<file path="config.mk">
export PLATFORM = asap7
export DESIGN_NAME = line_follower_ctrl
export DESIGN_NICKNAME = d
export VERILOG_FILES = /design/src/rtl/line_follower_pkg.sv /design/src/rtl/line_follower_ctrl_sensor_debounce.sv /design/src/rtl/line_follower_ctrl.sv
export SDC_FILE = /design/constraint.sdc
export NUM_CORES = 1
export LEC_CHECK = 0
export ABC_AREA = 1
export BUFFER_PORTS_ARGS = -buffer_cell BUFx2_ASAP7_75t_R
export CORE_MARGIN = 1
export CORE_UTILIZATION = 50
export CORNER = TC
export DETAILED_ROUTE_END_ITERATION = 10
export PLACE_DENSITY = 0.74
export SYNTH_ARGS = -nofsm -noshare
export SYNTH_HDL_FRONTEND = slang
export SYNTH_SLANG_ARGS = --single-unit
</file>
<file path="constraint.sdc">
# times in ps, capacitances in fF
create_clock -name clk -period 515 [get_ports clk]
set_input_delay 25.75 -clock clk [delete_from_list [all_inputs] [get_ports clk]]
set_output_delay 25.75 -clock clk [all_outputs]
set_load 10 [all_outputs]
</file>
<file path="src/rtl/line_follower_pkg.sv">
// Shared types and constants for the line-follower actuator controller.
package line_follower_pkg;

  typedef enum logic [2:0] {
    IDLE       = 3'd0,
    FORWARD    = 3'd1,
    TURN_LEFT  = 3'd2,
    TURN_RIGHT = 3'd3,
    SEARCH     = 3'd4,
    HALT       = 3'd5
  } state_t;

  localparam logic LEFT  = 1'b0;
  localparam logic RIGHT = 1'b1;

  localparam int DEFAULT_DEBOUNCE_CYCLES = 4;
  localparam int DEFAULT_SEARCH_TIMEOUT  = 1000;
  localparam int DEFAULT_DUTY_FWD        = 200;
  localparam int DEFAULT_DUTY_TURN       = 128;

endpackage

</file>
<file path="src/rtl/line_follower_ctrl_sensor_debounce.sv">
// Two-flop synchronizer plus debounce for the {left, right} sensor pair.
module sensor_debounce #(
  parameter int DEBOUNCE_CYCLES = 4
) (
  input  logic       clk,
  input  logic       reset,
  input  logic [1:0] raw,
  output logic [1:0] pair
);

  localparam int CW = $clog2(DEBOUNCE_CYCLES + 1);

  logic [1:0]    meta_reg, sync_reg, prev_reg, pair_reg;
  logic [CW-1:0] cnt_reg, cnt_next;

  // The counter value is "samples seen so far minus one" for the current run.
  always_comb begin
    cnt_next = cnt_reg;
    if (sync_reg != prev_reg) begin
      cnt_next = '0;
    end else if (cnt_reg != CW'(DEBOUNCE_CYCLES)) begin
      cnt_next = cnt_reg + 1'b1;
    end
  end

  always_ff @(posedge clk) begin
    if (reset) begin
      meta_reg <= 2'b00;
      sync_reg <= 2'b00;
      prev_reg <= 2'b00;
      pair_reg <= 2'b00;
      cnt_reg  <= '0;
    end else begin
      meta_reg <= raw;
      sync_reg <= meta_reg;
      prev_reg <= sync_reg;
      cnt_reg  <= cnt_next;
      if (cnt_next == CW'(DEBOUNCE_CYCLES - 1)) begin
        pair_reg <= sync_reg;
      end
    end
  end

  assign pair = pair_reg;

endmodule

</file>
<file path="src/rtl/line_follower_ctrl.sv">
// Line-follower steering FSM with registered PWM motor outputs.
module line_follower_ctrl
  import line_follower_pkg::*;
#(
  parameter int DEBOUNCE_CYCLES = DEFAULT_DEBOUNCE_CYCLES,
  parameter int SEARCH_TIMEOUT  = DEFAULT_SEARCH_TIMEOUT,
  parameter int PWM_WIDTH       = 8,
  parameter int DUTY_FWD        = DEFAULT_DUTY_FWD,
  parameter int DUTY_TURN       = DEFAULT_DUTY_TURN
) (
  input  logic       clk,
  input  logic       reset,
  input  logic       enable,
  input  logic       sens_l,
  input  logic       sens_r,
  output logic       motor_l,
  output logic       motor_r,
  output logic [2:0] state_o,
  output logic       lost
);

  localparam int SW = $clog2(SEARCH_TIMEOUT + 1);
  localparam logic [PWM_WIDTH-1:0] FWD  = PWM_WIDTH'(DUTY_FWD);
  localparam logic [PWM_WIDTH-1:0] TURN = PWM_WIDTH'(DUTY_TURN);

  logic [1:0]           pair;
  state_t               state_reg, state_next;
  logic                 dir_reg, dir_next;
  logic [SW-1:0]        search_reg, search_next;
  logic [PWM_WIDTH-1:0] pwm_reg, duty_l, duty_r;
  logic                 motor_l_reg, motor_r_reg, lost_reg;

  sensor_debounce #(.DEBOUNCE_CYCLES(DEBOUNCE_CYCLES)) u_debounce (
    .clk   (clk),
    .reset (reset),
    .raw   ({sens_l, sens_r}),
    .pair  (pair)
  );

  always_comb begin
    state_next  = state_reg;
    dir_next    = dir_reg;
    search_next = search_reg;
    if (!enable) begin
      state_next = IDLE;
    end else if (state_reg == HALT) begin
      state_next = HALT;
    end else begin
      case (pair)
        2'b11: state_next = FORWARD;
        2'b10: begin
          state_next = TURN_LEFT;
          dir_next   = LEFT;
        end
        2'b01: begin
          state_next = TURN_RIGHT;
          dir_next   = RIGHT;
        end
        default: begin
          // A line reappearing on the timeout edge is handled above, so it wins.
          if (state_reg != SEARCH) begin
            state_next  = SEARCH;
            search_next = '0;
          end else if (search_reg == SW'(SEARCH_TIMEOUT - 1)) begin
            state_next = HALT;
          end else begin
            search_next = search_reg + 1'b1;
          end
        end
      endcase
    end
  end

  always_comb begin
    duty_l = '0;
    duty_r = '0;
    case (state_reg)
      FORWARD: begin
        duty_l = FWD;
        duty_r = FWD;
      end
      TURN_LEFT:  duty_r = TURN;
      TURN_RIGHT: duty_l = TURN;
      SEARCH: begin
        if (dir_reg == LEFT) duty_r = TURN;
        else                 duty_l = TURN;
      end
      default: ;
    endcase
  end

  always_ff @(posedge clk) begin
    if (reset) begin
      state_reg   <= IDLE;
      dir_reg     <= RIGHT;
      search_reg  <= '0;
      pwm_reg     <= '0;
      motor_l_reg <= 1'b0;
      motor_r_reg <= 1'b0;
      lost_reg    <= 1'b0;
    end else begin
      state_reg   <= state_next;
      dir_reg     <= dir_next;
      search_reg  <= search_next;
      pwm_reg     <= pwm_reg + 1'b1;
      motor_l_reg <= (pwm_reg < duty_l);
      motor_r_reg <= (pwm_reg < duty_r);
      lost_reg    <= (state_next == HALT);
    end
  end

  assign motor_l = motor_l_reg;
  assign motor_r = motor_r_reg;
  assign state_o = state_reg;
  assign lost    = lost_reg;

endmodule
</file>
<file path="asap7_excerpts/config.mk">
# Some lines of asap7/config.mk
# A value set with ?= is a default, which the design's own settings replace.
export DONT_USE_CELLS          = *x1p*_ASAP7* *xp*_ASAP7*
export DONT_USE_CELLS          += SDF* ICG*
export MIN_ROUTING_LAYER       ?= M2
export MIN_CLK_ROUTING_LAYER   ?= M4
export MAX_ROUTING_LAYER       ?= M7
</file>
<file path="asap7_excerpts/tech.lef">
# Some lines of asap7/lef/asap7_tech_1x_201209.lef
LAYER M2
  TYPE ROUTING ;
  DIRECTION HORIZONTAL ;
  WIDTH 0.018 ;
  PITCH 0.045 0.036 ;
END M2
LAYER M3
  TYPE ROUTING ;
  DIRECTION VERTICAL ;
  PITCH 0.036 ;
  WIDTH 0.018 ;
END M3
LAYER M4
  TYPE ROUTING ;
  DIRECTION HORIZONTAL ;
  PITCH 0.048 ;
  WIDTH 0.024 ;
END M4
LAYER M5
  TYPE ROUTING ;
  DIRECTION VERTICAL ;
  PITCH 0.048 ;
  WIDTH 0.024 ;
END M5
LAYER M6
  TYPE ROUTING ;
  DIRECTION HORIZONTAL ;
  PITCH 0.064 ;
  WIDTH 0.032 ;
END M6
LAYER M7
  TYPE ROUTING ;
  DIRECTION VERTICAL ;
  PITCH 0.064 ;
  WIDTH 0.032 ;
  TYPE ROUTING ;
  DIRECTION VERTICAL ;
END M7
# Some lines of asap7/lef/asap7sc7p5t_28_R_1x_220121a.lef
SITE asap7sc7p5t
  CLASS CORE ;
  SIZE 0.054 BY 0.270 ;
END asap7sc7p5t
</file>
<file path="asap7_excerpts/setRC.tcl">
# Some lines of asap7/setRC.tcl
# kohm/um and fF/um, for estimates until the routed wires are extracted.
set_layer_rc -layer M2 -resistance 4.62311E-02 -capacitance 1.84542E-01
set_layer_rc -layer M3 -resistance 3.63251E-02 -capacitance 1.53955E-01
set_layer_rc -layer M4 -resistance 2.03083E-02 -capacitance 1.89434E-01
set_layer_rc -layer M5 -resistance 1.93005E-02 -capacitance 1.71593E-01
set_layer_rc -layer M6 -resistance 1.18619E-02 -capacitance 1.76146E-01
set_layer_rc -layer M7 -resistance 1.25311E-02 -capacitance 1.47030E-01
set_wire_rc -signal -resistance 3.23151E-02 -capacitance 1.73323E-01
set_wire_rc -clock -resistance 5.13971E-02 -capacitance 1.44549E-01
</file>
<file path="asap7_excerpts/cells.lib">
/* Parts of the Liberty data used for synthesis and timing (excerpt, values as in the source). It
   holds, for a selection of cell families, the type with the most instances after synthesis of run
   1. It also covers part of the worst setup path after layout of run 1. Delay tables are given for
   some arcs of that path, cut to the rows and columns near its slews and loads. All files have the
   units and conditions of the first. Other cells, attributes and tables are omitted. */
/* asap7/lib/NLDM/asap7sc7p5t_INVBUF_RVT_TT_nldm_220122.lib.gz */
library (asap7sc7p5t_INVBUF_RVT_TT_nldm_211120) {
  delay_model : table_lookup;
  capacitive_load_unit (1,ff);
  leakage_power_unit : "1pW";
  time_unit : "1ps";
  voltage_unit : "1V";
  nom_temperature : 25;
  nom_voltage : 0.7;
  operating_conditions (PVT_0P7V_25C) {
    process : 1;
    temperature : 25;
    voltage : 0.7;
  }
  cell (INVx1_ASAP7_75t_R) {
    area : 0.04374;
    leakage_power () {
      value : 51.1588;
    }
    pin (Y) {
      direction : output;
      function : "!A";
      max_capacitance : 46.08;
    }
    pin (A) {
      direction : input;
      capacitance : 0.619928;
    }
  }
}
/* asap7/lib/NLDM/asap7sc7p5t_OA_RVT_TT_nldm_211120.lib.gz */
library (asap7sc7p5t_OA_RVT_TT_nldm_211120) {
  lu_table_template (delay_template_7x7_x1) {
    variable_1 : input_net_transition;
    variable_2 : total_output_net_capacitance;
  }
  cell (OAI21x1_ASAP7_75t_R) {
    area : 0.11664;
    pin (Y) {
      direction : output;
      function : "(!A1 * !A2) + (!B)";
      max_capacitance : 46.08;
      timing () {
        related_pin : "A2";
        timing_sense : negative_unate;
        timing_type : combinational;
        cell_rise (delay_template_7x7_x1) {
          index_1 ("5, 10, 20");
          index_2 ("11.52, 23.04, 46.08");
          values ( \
            "52.2451, 96.7766, 185.788", \
            "53.6559, 98.1501, 187.188", \
            "56.3046, 100.952, 189.98" \
          );
        }
      }
    }
    pin (A1) {
      direction : input;
      capacitance : 1.1124;
    }
    pin (A2) {
      direction : input;
      capacitance : 0.952497;
    }
    pin (B) {
      direction : input;
      capacitance : 1.25069;
    }
  }
}
/* asap7/lib/NLDM/asap7sc7p5t_SEQ_RVT_TT_nldm_220123.lib */
library (asap7sc7p5t_SEQ_RVT_TT_nldm_220123) {
  lu_table_template (delay_template_7x7) {
    variable_1 : input_net_transition;
    variable_2 : total_output_net_capacitance;
  }
  cell (DFFHQNx1_ASAP7_75t_R) {
    area : 0.2916;
    leakage_power () {
      value : 229.737;
    }
    pin (QN) {
      direction : output;
      function : "IQN";
      max_capacitance : 46.08;
      timing () {
        related_pin : "CLK";
        timing_sense : non_unate;
        timing_type : rising_edge;
        cell_fall (delay_template_7x7) {
          index_1 ("10, 20, 40");
          index_2 ("2.88, 5.76, 11.52");
          values ( \
            "60.6831, 73.1098, 93.7363", \
            "63.9543, 76.3841, 97.0178", \
            "69.5821, 82.014, 102.663" \
          );
        }
      }
    }
    pin (CLK) {
      direction : input;
      capacitance : 0.474736;
    }
    pin (D) {
      direction : input;
      capacitance : 0.558822;
    }
    ff (IQN,IQNN) {
      clocked_on : "CLK";
      next_state : "!D";
    }
  }
}
/* asap7/lib/NLDM/asap7sc7p5t_SIMPLE_RVT_TT_nldm_211120.lib.gz */
library (asap7sc7p5t_SIMPLE_RVT_TT_nldm_211120) {
  lu_table_template (delay_template_7x7_x1) {
    variable_1 : input_net_transition;
    variable_2 : total_output_net_capacitance;
  }
  cell (AND3x1_ASAP7_75t_R) {
    area : 0.08748;
    leakage_power () {
      value : 100.76;
    }
    pin (Y) {
      direction : output;
      function : "(A * B * C)";
      max_capacitance : 46.08;
      timing () {
        related_pin : "A";
        timing_sense : positive_unate;
        timing_type : combinational;
        cell_fall (delay_template_7x7_x1) {
          index_1 ("40, 80");
          index_2 ("0.72, 1.44, 2.88");
          values ( \
            "23.537, 26.3348, 31.3535", \
            "29.7724, 32.7589, 37.8929" \
          );
        }
      }
    }
    pin (A) {
      direction : input;
      capacitance : 0.589755;
    }
    pin (B) {
      direction : input;
      capacitance : 0.553015;
    }
    pin (C) {
      direction : input;
      capacitance : 0.55229;
    }
  }
  cell (NAND2x2_ASAP7_75t_R) {
    area : 0.1458;
    pin (Y) {
      direction : output;
      function : "(!A) + (!B)";
      max_capacitance : 92.16;
      timing () {
        related_pin : "B";
        timing_sense : negative_unate;
        timing_type : combinational;
        cell_fall (delay_template_7x7_x1) {
          index_1 ("20, 40");
          index_2 ("1.44, 2.88, 5.76");
          values ( \
            "10.3667, 13.2746, 17.8812", \
            "13.0418, 17.0663, 23.338" \
          );
        }
      }
    }
    pin (A) {
      direction : input;
      capacitance : 1.92205;
    }
    pin (B) {
      direction : input;
      capacitance : 2.03952;
    }
  }
  cell (NOR2x1_ASAP7_75t_R) {
    area : 0.08748;
    leakage_power () {
      value : 82.0628;
    }
    pin (Y) {
      direction : output;
      function : "(!A * !B)";
      max_capacitance : 46.08;
    }
    pin (A) {
      direction : input;
      capacitance : 1.00136;
    }
    pin (B) {
      direction : input;
      capacitance : 1.01718;
    }
  }
  cell (NOR2x2_ASAP7_75t_R) {
    area : 0.1458;
    pin (Y) {
      direction : output;
      function : "(!A * !B)";
      max_capacitance : 92.16;
      timing () {
        related_pin : "A";
        timing_sense : negative_unate;
        timing_type : combinational;
        cell_rise (delay_template_7x7_x1) {
          index_1 ("5, 10, 20, 40, 80, 160");
          index_2 ("1.44, 2.88, 5.76");
          values ( \
            "9.42473, 12.3153, 18.0024", \
            "10.9319, 13.8412, 19.5567", \
            "13.3093, 16.5588, 22.3175", \
            "16.4824, 20.3832, 27.1956", \
            "20.5685, 25.7308, 34.2541", \
            "25.0246, 32.1889, 43.6669" \
          );
        }
      }
    }
    pin (A) {
      direction : input;
      capacitance : 1.93079;
    }
    pin (B) {
      direction : input;
      capacitance : 2.05083;
    }
  }
}
</file>
Use of the excerpt's cells after synthesis of run 1
Instances and area: DFFHQNx1 (count 36, area of all instances 10.498 µm²); INVx1 (count 29, area of all instances 1.268 µm²); NOR2x1 (count 17, area of all instances 1.487 µm²); AND3x1 (count 14, area of all instances 1.225 µm²); OAI21x1 (count 10, area of all instances 1.166 µm²); NOR2x2 (count 4, area of all instances 0.583 µm²); NAND2x2 (count 2, area of all instances 0.292 µm²); other types (19) (count 71, area of all instances 7.538 µm²); total (count 183, area of all instances 24.057 µm²).

Cell delays on the worst setup path of the routed design of run 1
Loads are pin plus wire capacitance. Wire resistance can move a delay away from a plain table lookup.

Path type: register -> register. Clock arrival at the launching flip-flop: 51.0 ps.

Arc by arc: DFFHQNx1 (pins CLK to QN, edges rise to fall, input wire delay 0.0 ps, slew at the input 33.0 ps, fanout 4, output load 5.13 fF, cell delay 77.1 ps); NOR2x2 (pins A to Y, edges fall to rise, input wire delay 0.3 ps, slew at the input 51.4 ps, fanout 3, output load 3.48 fF, cell delay 23.4 ps); NAND2x2 (pins B to Y, edges rise to fall, input wire delay 0.2 ps, slew at the input 26.2 ps, fanout 4, output load 3.99 fF, cell delay 16.3 ps); INVx1 (pins A to Y, edges fall to rise, input wire delay 0.1 ps, slew at the input 20.1 ps, fanout 1, output load 1.00 fF, cell delay 13.0 ps); NAND2x1 (pins A to Y, edges rise to fall, input wire delay 0.0 ps, slew at the input 14.5 ps, fanout 2, output load 2.04 fF, cell delay 13.7 ps); OAI21x1 (pins A2 to Y, edges fall to rise, input wire delay 0.1 ps, slew at the input 17.3 ps, fanout 11, output load 12.79 fF, cell delay 59.9 ps); NOR2x1 (pins B to Y, edges rise to fall, input wire delay 0.9 ps, slew at the input 121.1 ps, fanout 3, output load 3.12 fF, cell delay 42.6 ps); AND3x1 (pins A to Y, edges fall to fall, input wire delay 0.2 ps, slew at the input 47.9 ps, fanout 1, output load 2.10 fF, cell delay 29.8 ps); NOR2x2 (pins A to Y, edges fall to rise, input wire delay 0.2 ps, slew at the input 18.6 ps, fanout 1, output load 0.64 fF, cell delay 11.2 ps).

Arrival time: 340.3 ps. Required time: 556.0 ps. Slack: 215.8 ps.

==> summary.txt, run 1 <==
STA
  • Hold Slack: 5.63 ps
  • RSZ-0062 raised after global routing: no
  • Final Hold Fails: 0
  • Setup TNS: 0 ps
  • Final setup viols: 0
  • Final max-slew violation count: 0
  • Actual slew at the worst max-slew pin: 138 ps
  • Tmin final: 299 ps
  • Worst Skew: 5.74 ps
  • Rel. slew slack: 57.0%
  • Maximum clock rate: 3.34 GHz
  • Tcrit/Tclk final: 58.1%

Die
  • Die area: 79.9 µm²
  • Core area: 46.3 µm²
  • Die Y: 8.94 µm
  • I/O pin cnt: 11
  • Core Rows: 25
  • Die Span X: 8.94 µm
  • Initial Util: 52.0%

Worst setup path
  • CP Class: reg -> reg
  • Crit path DAT: 340 ps
  • Crit path required time: 556 ps
  • Startpoint Class: register
  • Crit path max fanout: 11
  • Critical Path Sink Type: register

Synthesis
  • Yosys top cell area share: 43.6%
  • Dominant cell type by area after synthesis: DFFHQNx1
  • Post-synthesis sequential area ratio: 43.6%
  • Yosys cell types: 26
  • Most frequent cell after synthesis: DFFHQNx1
  • Top FF cell, synth: DFFHQNx1
  • Post-synthesis async set-or-reset flop share: 0%
  • Syn Nets: 188
  • Syn Inst Count: 183
  • Synth top area cells: DFFHQNx1 44%, NOR2x1 6.2%, INVx1 5.3%
  • Mapped cell area: 24.1 µm²
  • Syn avg cell area: 0.131 µm²
  • Commonest cells in the netlist: 36 x DFFHQNx1, 29 x INVx1, 17 x NOR2x1, 14 x AND3x1, 14 x NAND2x1
  • Register bit total from synthesis: 36
  • Synth warn: 1

Finish
  • Fillers: 240
  • Non-filler instance count after layout: 252
  • Multi-input logic area: 11.4 µm²
  • Fin util: 57.8%
  • Register cell area after layout: 10.5 µm²
  • Max FFs per register: 10
  • Area growth from synthesis to layout: 11.2%
  • Share of cells above drive strength 1: 26.2%
  • Inserted Diodes: 0
  • Nets: 206
  • Fin area: 26.7 µm²

Clock tree
  • Skew-Pair Late Insertion Delay: 53 ps
  • H-tree levels: 2
  • Max Buffers Root-to-Sink: 2
  • Postcts setup bufs: 0
  • CTS Root Cell: BUFx2
  • Post_cts resized: 0
  • Sink Count: 36
  • TritonCTS clock tree: built
  • Clock slew at reported path FFs: 35 ps
  • CTS Buf Count: 5

GRT
  • GRT Total Usage: 5.25%
  • Vias in the first global route: 1364
  • GRT M2 Usage: 10.8%
  • Global-route wire length before repair: 531 µm
  • Largest net degree at the start of global routing: 20
  • M4 usage: 2.62%
  • GR peak layer: M2
  • GRT overflow: 0
  • M3 global-route usage: 10.5%

Drt
  • Wire per inst: 1.21 µm
  • Drt first pass iters: 3
  • Wirelength, routed: 305 µm
  • Via count: 1393
  • DRC violations left: 0
  • Vias per cell: 5.53
  • Antenna Violating Nets Remaining: 0
  • Starting DRT DRC Count: 13

Placed design
  • Final HPWL DP: 240 µm
  • Area post-placement: 25.7 µm²
  • Final Wtd Congestion: 0.515
  • DP Cell Count: 238
  • PortBufs: 10

Power and ir drop
  • Power Dens Cells: 5580 nW/µm²
  • VDD IR max: 1.19 mV
  • Leakage: 21.9 nW

Status
  • Status: complete, no violations

Job
  • Max Cap Viol: 0

Hold path
  • Worst hold path type: in -> reg
[repair_timing]
action | CTS | global route
setup endpoints to repair | 0 | 0
hold endpoints to repair | 8 | 2
hold buffers | 4 | 2
[cells by family (layout without fill, tap and decap cells)]
| logic type | count (synthesis) | after routing | share of synthesized area (%) |
|---|---|---|---|
| xor gates and xnor gates | 3 | 3 | 2.00 |
| and+or+nand+nor | 71 | 71 | 29.4 |
| AOI/OAI and AO/OA | 35 | 35 | 16.1 |
| buffers and inverters | 38 | 57 | 8.85 |
| DFF | 36 | 36 | 43.6 |
[critical path: stages, from the launching register on]
cell and delay [ps]:
DFFHQNx1 77, NOR2x2 23, NAND2x2 16, INVx1 13, NAND2x1 14, OAI21x1 60
NOR2x1 43, AND3x1 30, NOR2x2 11
[through the flow]
| step | power [W] | setup slack [ps] |
|---|---|---|
| 6_report | 0.000149 | 216 |
| 3_5_place_dp | 0.000111 | 216 |
| 2_1_floorplan | 0.000110 | 252 |
| 5_1_grt | 0.000153 | 203 |
| 4_1_cts | 0.000150 | 214 |
| 3_3_place_gp | 0.000111 | 223 |
[layout make-up]
type / count / area share, %
Tap cell: 50 / 5.45
Clock inverter: 3 / 0.818
Timing Repair Buffer: 16 / 4.36
Inverter: 33 / 6.00
Sequential cell: 36 / 39.3
Multi-Input combinational cell: 109 / 42.7
Clock buffer: 5 / 1.36
[report_power, final]
| group | switching, W | internal (W) |
|---|---|---|
| clock network | 0.0000285 | 0.0000123 |
| logic | 0.0000116 | 0.00000752 |
| registers | 0.00000326 | 0.0000860 |
[path summary, 6_finish.rpt]
check                         start  cells after the start                     end  slack [ps]
min reg2reg  u_debounce.meta_reg[0]                      1  u_debounce.sync_reg[0]          49
max                   search_reg[0]                      8           search_reg[9]         216
max reg2reg           search_reg[0]                      8           search_reg[9]         216
min                          enable                      3              state_o[0]           6
[layer usage]
layer	wire, µm	share of wire, %
M2	123	40
M3	151	50
M4	23	7.5
M5	6	2.0
M6	0	0
M7	0	0
[placed cells by master (no fill, tap or decap), types with 6 or more instances in the layout]
master    count
DFFHQNx1     36
INVx1        29
BUFx2        21
NOR2x1       17
AND3x1       14
NAND2x1      14
OAI21x1      10
AOI21x1       8
OR3x1         7
AND2x2        6
AO21x1        6
(Power assumes the default switching activity.)
==> run 2, diff against run 1 <==
PLACE_DENSITY = 0.76   (was 0.74)
clock period = 270 ps   (was 515 ps; I/O delays follow)
==> summary.txt, run 2 (synthesis results as in run 1) <==
Status
  • Status: complete, no violations (unchanged)

Drt
  • Drt first pass iters: 2 (was 3)
  • Wire per inst: 1.32 µm (was 1.21 µm)
  • Antenna Violating Nets Remaining: 0 (unchanged)
  • DRC violations left: 0 (unchanged)
  • Vias per cell: 5.58 (was 5.53)
  • Starting DRT DRC Count: 17 (was 13)
  • Wirelength, routed: 340 µm (was 305 µm)
  • Via count: 1434 (was 1393)

Worst setup path
  • Reg2reg end: search_reg[9] (unchanged)
  • Crit path max fanout: 10 (was 11)
  • Crit path required time: 320 ps (was 556 ps)
  • Critical Path Sink Type: register (unchanged)
  • Critical Path, Cell by Cell: INVx4 -> NAND2x2 -> OAI21x1 -> NOR2x1 -> OAI21x1 -> BUFx4f -> NOR3x1 -> OAI21x1 -> NOR2x2 (was NOR2x2 -> NAND2x2 -> INVx1 -> NAND2x1 -> OAI21x1 -> NOR2x1 -> AND3x1 -> NOR2x2)
  • CP Class: reg -> reg (unchanged)
  • Crit path DAT: 309 ps (was 340 ps)
  • Cell repeated most along the worst path: OAI21x1 (was NOR2x2)
  • Worst R2R Path Depth: 9 (was 8)
  • CP startpoint: state_o[0] (was search_reg[0])
  • CP peak stage delay: 81 ps (was 77 ps)
  • Slowest-stage cell, CP: DFFHQNx2 (was DFFHQNx1)
  • Reg2reg setup slack: 11 ps (was 216 ps)
  • R2R Path Start: state_o[0] (was search_reg[0])
  • Startpoint Class: register (unchanged)
  • Crit path capture: search_reg[9] (unchanged)

Clock tree
  • TritonCTS clock tree: built (unchanged)
  • Clock slew at reported path FFs: 34 ps (was 35 ps)
  • H-tree levels: 2 (unchanged)
  • Sink Count: 36 (unchanged)
  • Max Buffers Root-to-Sink: 2 (unchanged)
  • Postcts setup bufs: 0 (unchanged)
  • Skew-Pair Late Insertion Delay: 52 ps (was 53 ps)
  • CTS Root Cell: BUFx2 (unchanged)
  • CTS Buf Count: 5 (unchanged)

Finish
  • Fillers: 235 (was 240)
  • Commonest non-fill, non-tap cell in the layout: DFFHQNx1 (unchanged)
  • Fin util: 59.6% (was 57.8%)
  • Max FFs per register: 10 (unchanged)
  • Commonest cells after routing, fill and taps aside: 35 x DFFHQNx1, 29 x INVx1, 24 x BUFx2 (was 36 x DFFHQNx1, 29 x INVx1, 21 x BUFx2)
  • Inserted Diodes: 0 (unchanged)
  • Register cell area after layout: 10.5 µm² (about the same)
  • Nets: 211 (was 206)
  • Share of cells above drive strength 1: 28.5% (was 26.2%)
  • Multi-input logic area: 11.4 µm² (unchanged)
  • Area growth from synthesis to layout: 14.7% (was 11.2%)

Die
  • Core Rows: 25 (unchanged)
  • Core area: 46.3 µm² (unchanged)
  • Die area: 79.9 µm² (unchanged)
  • Die Span X: 8.94 µm (unchanged)
  • I/O pin cnt: 11 (unchanged)
  • Die Y: 8.94 µm (unchanged)
  • Initial Util: 52.0% (unchanged)

Job
  • Max Cap Viol: 0 (unchanged)

STA
  • Final Hold Fails: 0 (unchanged)
  • RSZ-0062 raised after global routing: no (unchanged)
  • Final max-slew violation count: 0 (unchanged)
  • Tcrit/Tclk final: 95.8% (was 58.1%)
  • Rel. slew slack: 56.8% (was 57.0%)
  • Worst Skew: 4.38 ps (was 5.74 ps)
  • Final setup viols: 0 (unchanged)
  • Tmin final: 259 ps (was 299 ps)
  • Actual slew at the worst max-slew pin: 138 ps (about the same)
  • Maximum clock rate: 3.87 GHz (was 3.34 GHz)
  • Setup TNS: 0 ps (unchanged)
  • Worst Slack Setup Final: 11.3 ps (was 216 ps)

Power and ir drop
  • P_sw: 0.0000819 W (was 0.0000433 W)
  • Power Dens Cells: 11900 nW/µm² (was 5580 nW/µm²)
  • Cell Int Power: 0.000246 W (was 0.000106 W)
  • Combinational Power Share: 12.1% (was 12.8%)
  • VDD IR max: 2.23 mV (was 1.19 mV)
  • Sw frac: 25.0% (was 29.0%)
  • Clk network pwr share: 36.1% (was 27.4%)
  • Final Power: 0.000328 W (was 0.000149 W)
  • Seq pwr share: 51.8% (was 59.8%)
  • Leakage: 23.2 nW (was 21.9 nW)

GRT
  • Global-route wire length before repair: 597 µm (was 531 µm)
  • GRT overflow: 0 (unchanged)
  • Vias in the first global route: 1457 (was 1364)
  • GRT Total Usage: 6.06% (was 5.25%)
  • Largest net degree at the start of global routing: 20 (unchanged)

Placed design
  • Final Wtd Congestion: 0.504 (was 0.515)
  • PortBufs: 10 (unchanged)
  • Pre-CTS worst setup slack: 7.09 ps (was 216 ps)
  • Final HPWL DP: 259 µm (was 240 µm)

Hold path
  • Worst hold path type: in -> reg (unchanged)
run 2: critical path: cells and delay by family (launching register included):
kind                   cells  cell delay [ps]
AOI/OAI and AO/OA          3               57
DFF                        1               81
buffers and inverters      2               47
and+or+nand+nor            4               68
run 2: through the flow:
step	hold slack, ps	cells	instance area (µm²)
final	8.88	257	27.6
after global routing	3.78	257	27.6
after CTS	7.00	257	27.6
after detailed placement	37.5	241	26.0
after global placement	37.4	241	26.0
after floorplan	16.1	183	24.1
run 2: what timing repair did:
item                                   4_1_cts  5_1_grt
resized for setup                            0        2
setup endpoints to repair                    0        5
endpoints found under the hold margin       10        0
hold buffers                                 8        0
run 2: layer usage:
metal	global-route usage [%]	share of wire [%]	wire length [µm]
M5	2.25	2.1	7
M3	12.5	51	172
M2	11.9	39	131
M7	0	0	0
M6	0	0	0
M4	2.78	8.2	28
run 2: cell type report:
type / instances / area share (%)
multi-input cells: 109 / 41.4
clock buffers: 8 / 3.59
inverters: 33 / 5.81
flip-flops and latches: 36 / 38.1
repair buffers: 21 / 5.81
well taps: 50 / 5.28
run 2: power by group through the flow:
stage          sequential, W  clock, W  combinational [W]
2_1_floorplan       0.000177         0          0.0000336
3_3_place_gp        0.000177         0          0.0000368
3_5_place_dp        0.000177         0          0.0000376
4_1_cts             0.000170  0.000120          0.0000396
5_1_grt             0.000170  0.000125          0.0000414
6_report            0.000170  0.000119          0.0000397
run 2: how the worst min path moves through the flow:
stage / end / from / cells after the start / slack [ps]
finish: u_debounce.meta_reg[0] / sens_r / 4 / 9
CTS: u_debounce.meta_reg[0] / sens_r / 4 / 7
global route: u_debounce.meta_reg[0] / sens_r / 4 / 4
global placement: u_debounce.meta_reg[0] / sens_r / 2 / 37
detailed placement: u_debounce.meta_reg[0] / sens_r / 2 / 37
floorplan: state_o[0] / enable / 1 / 16
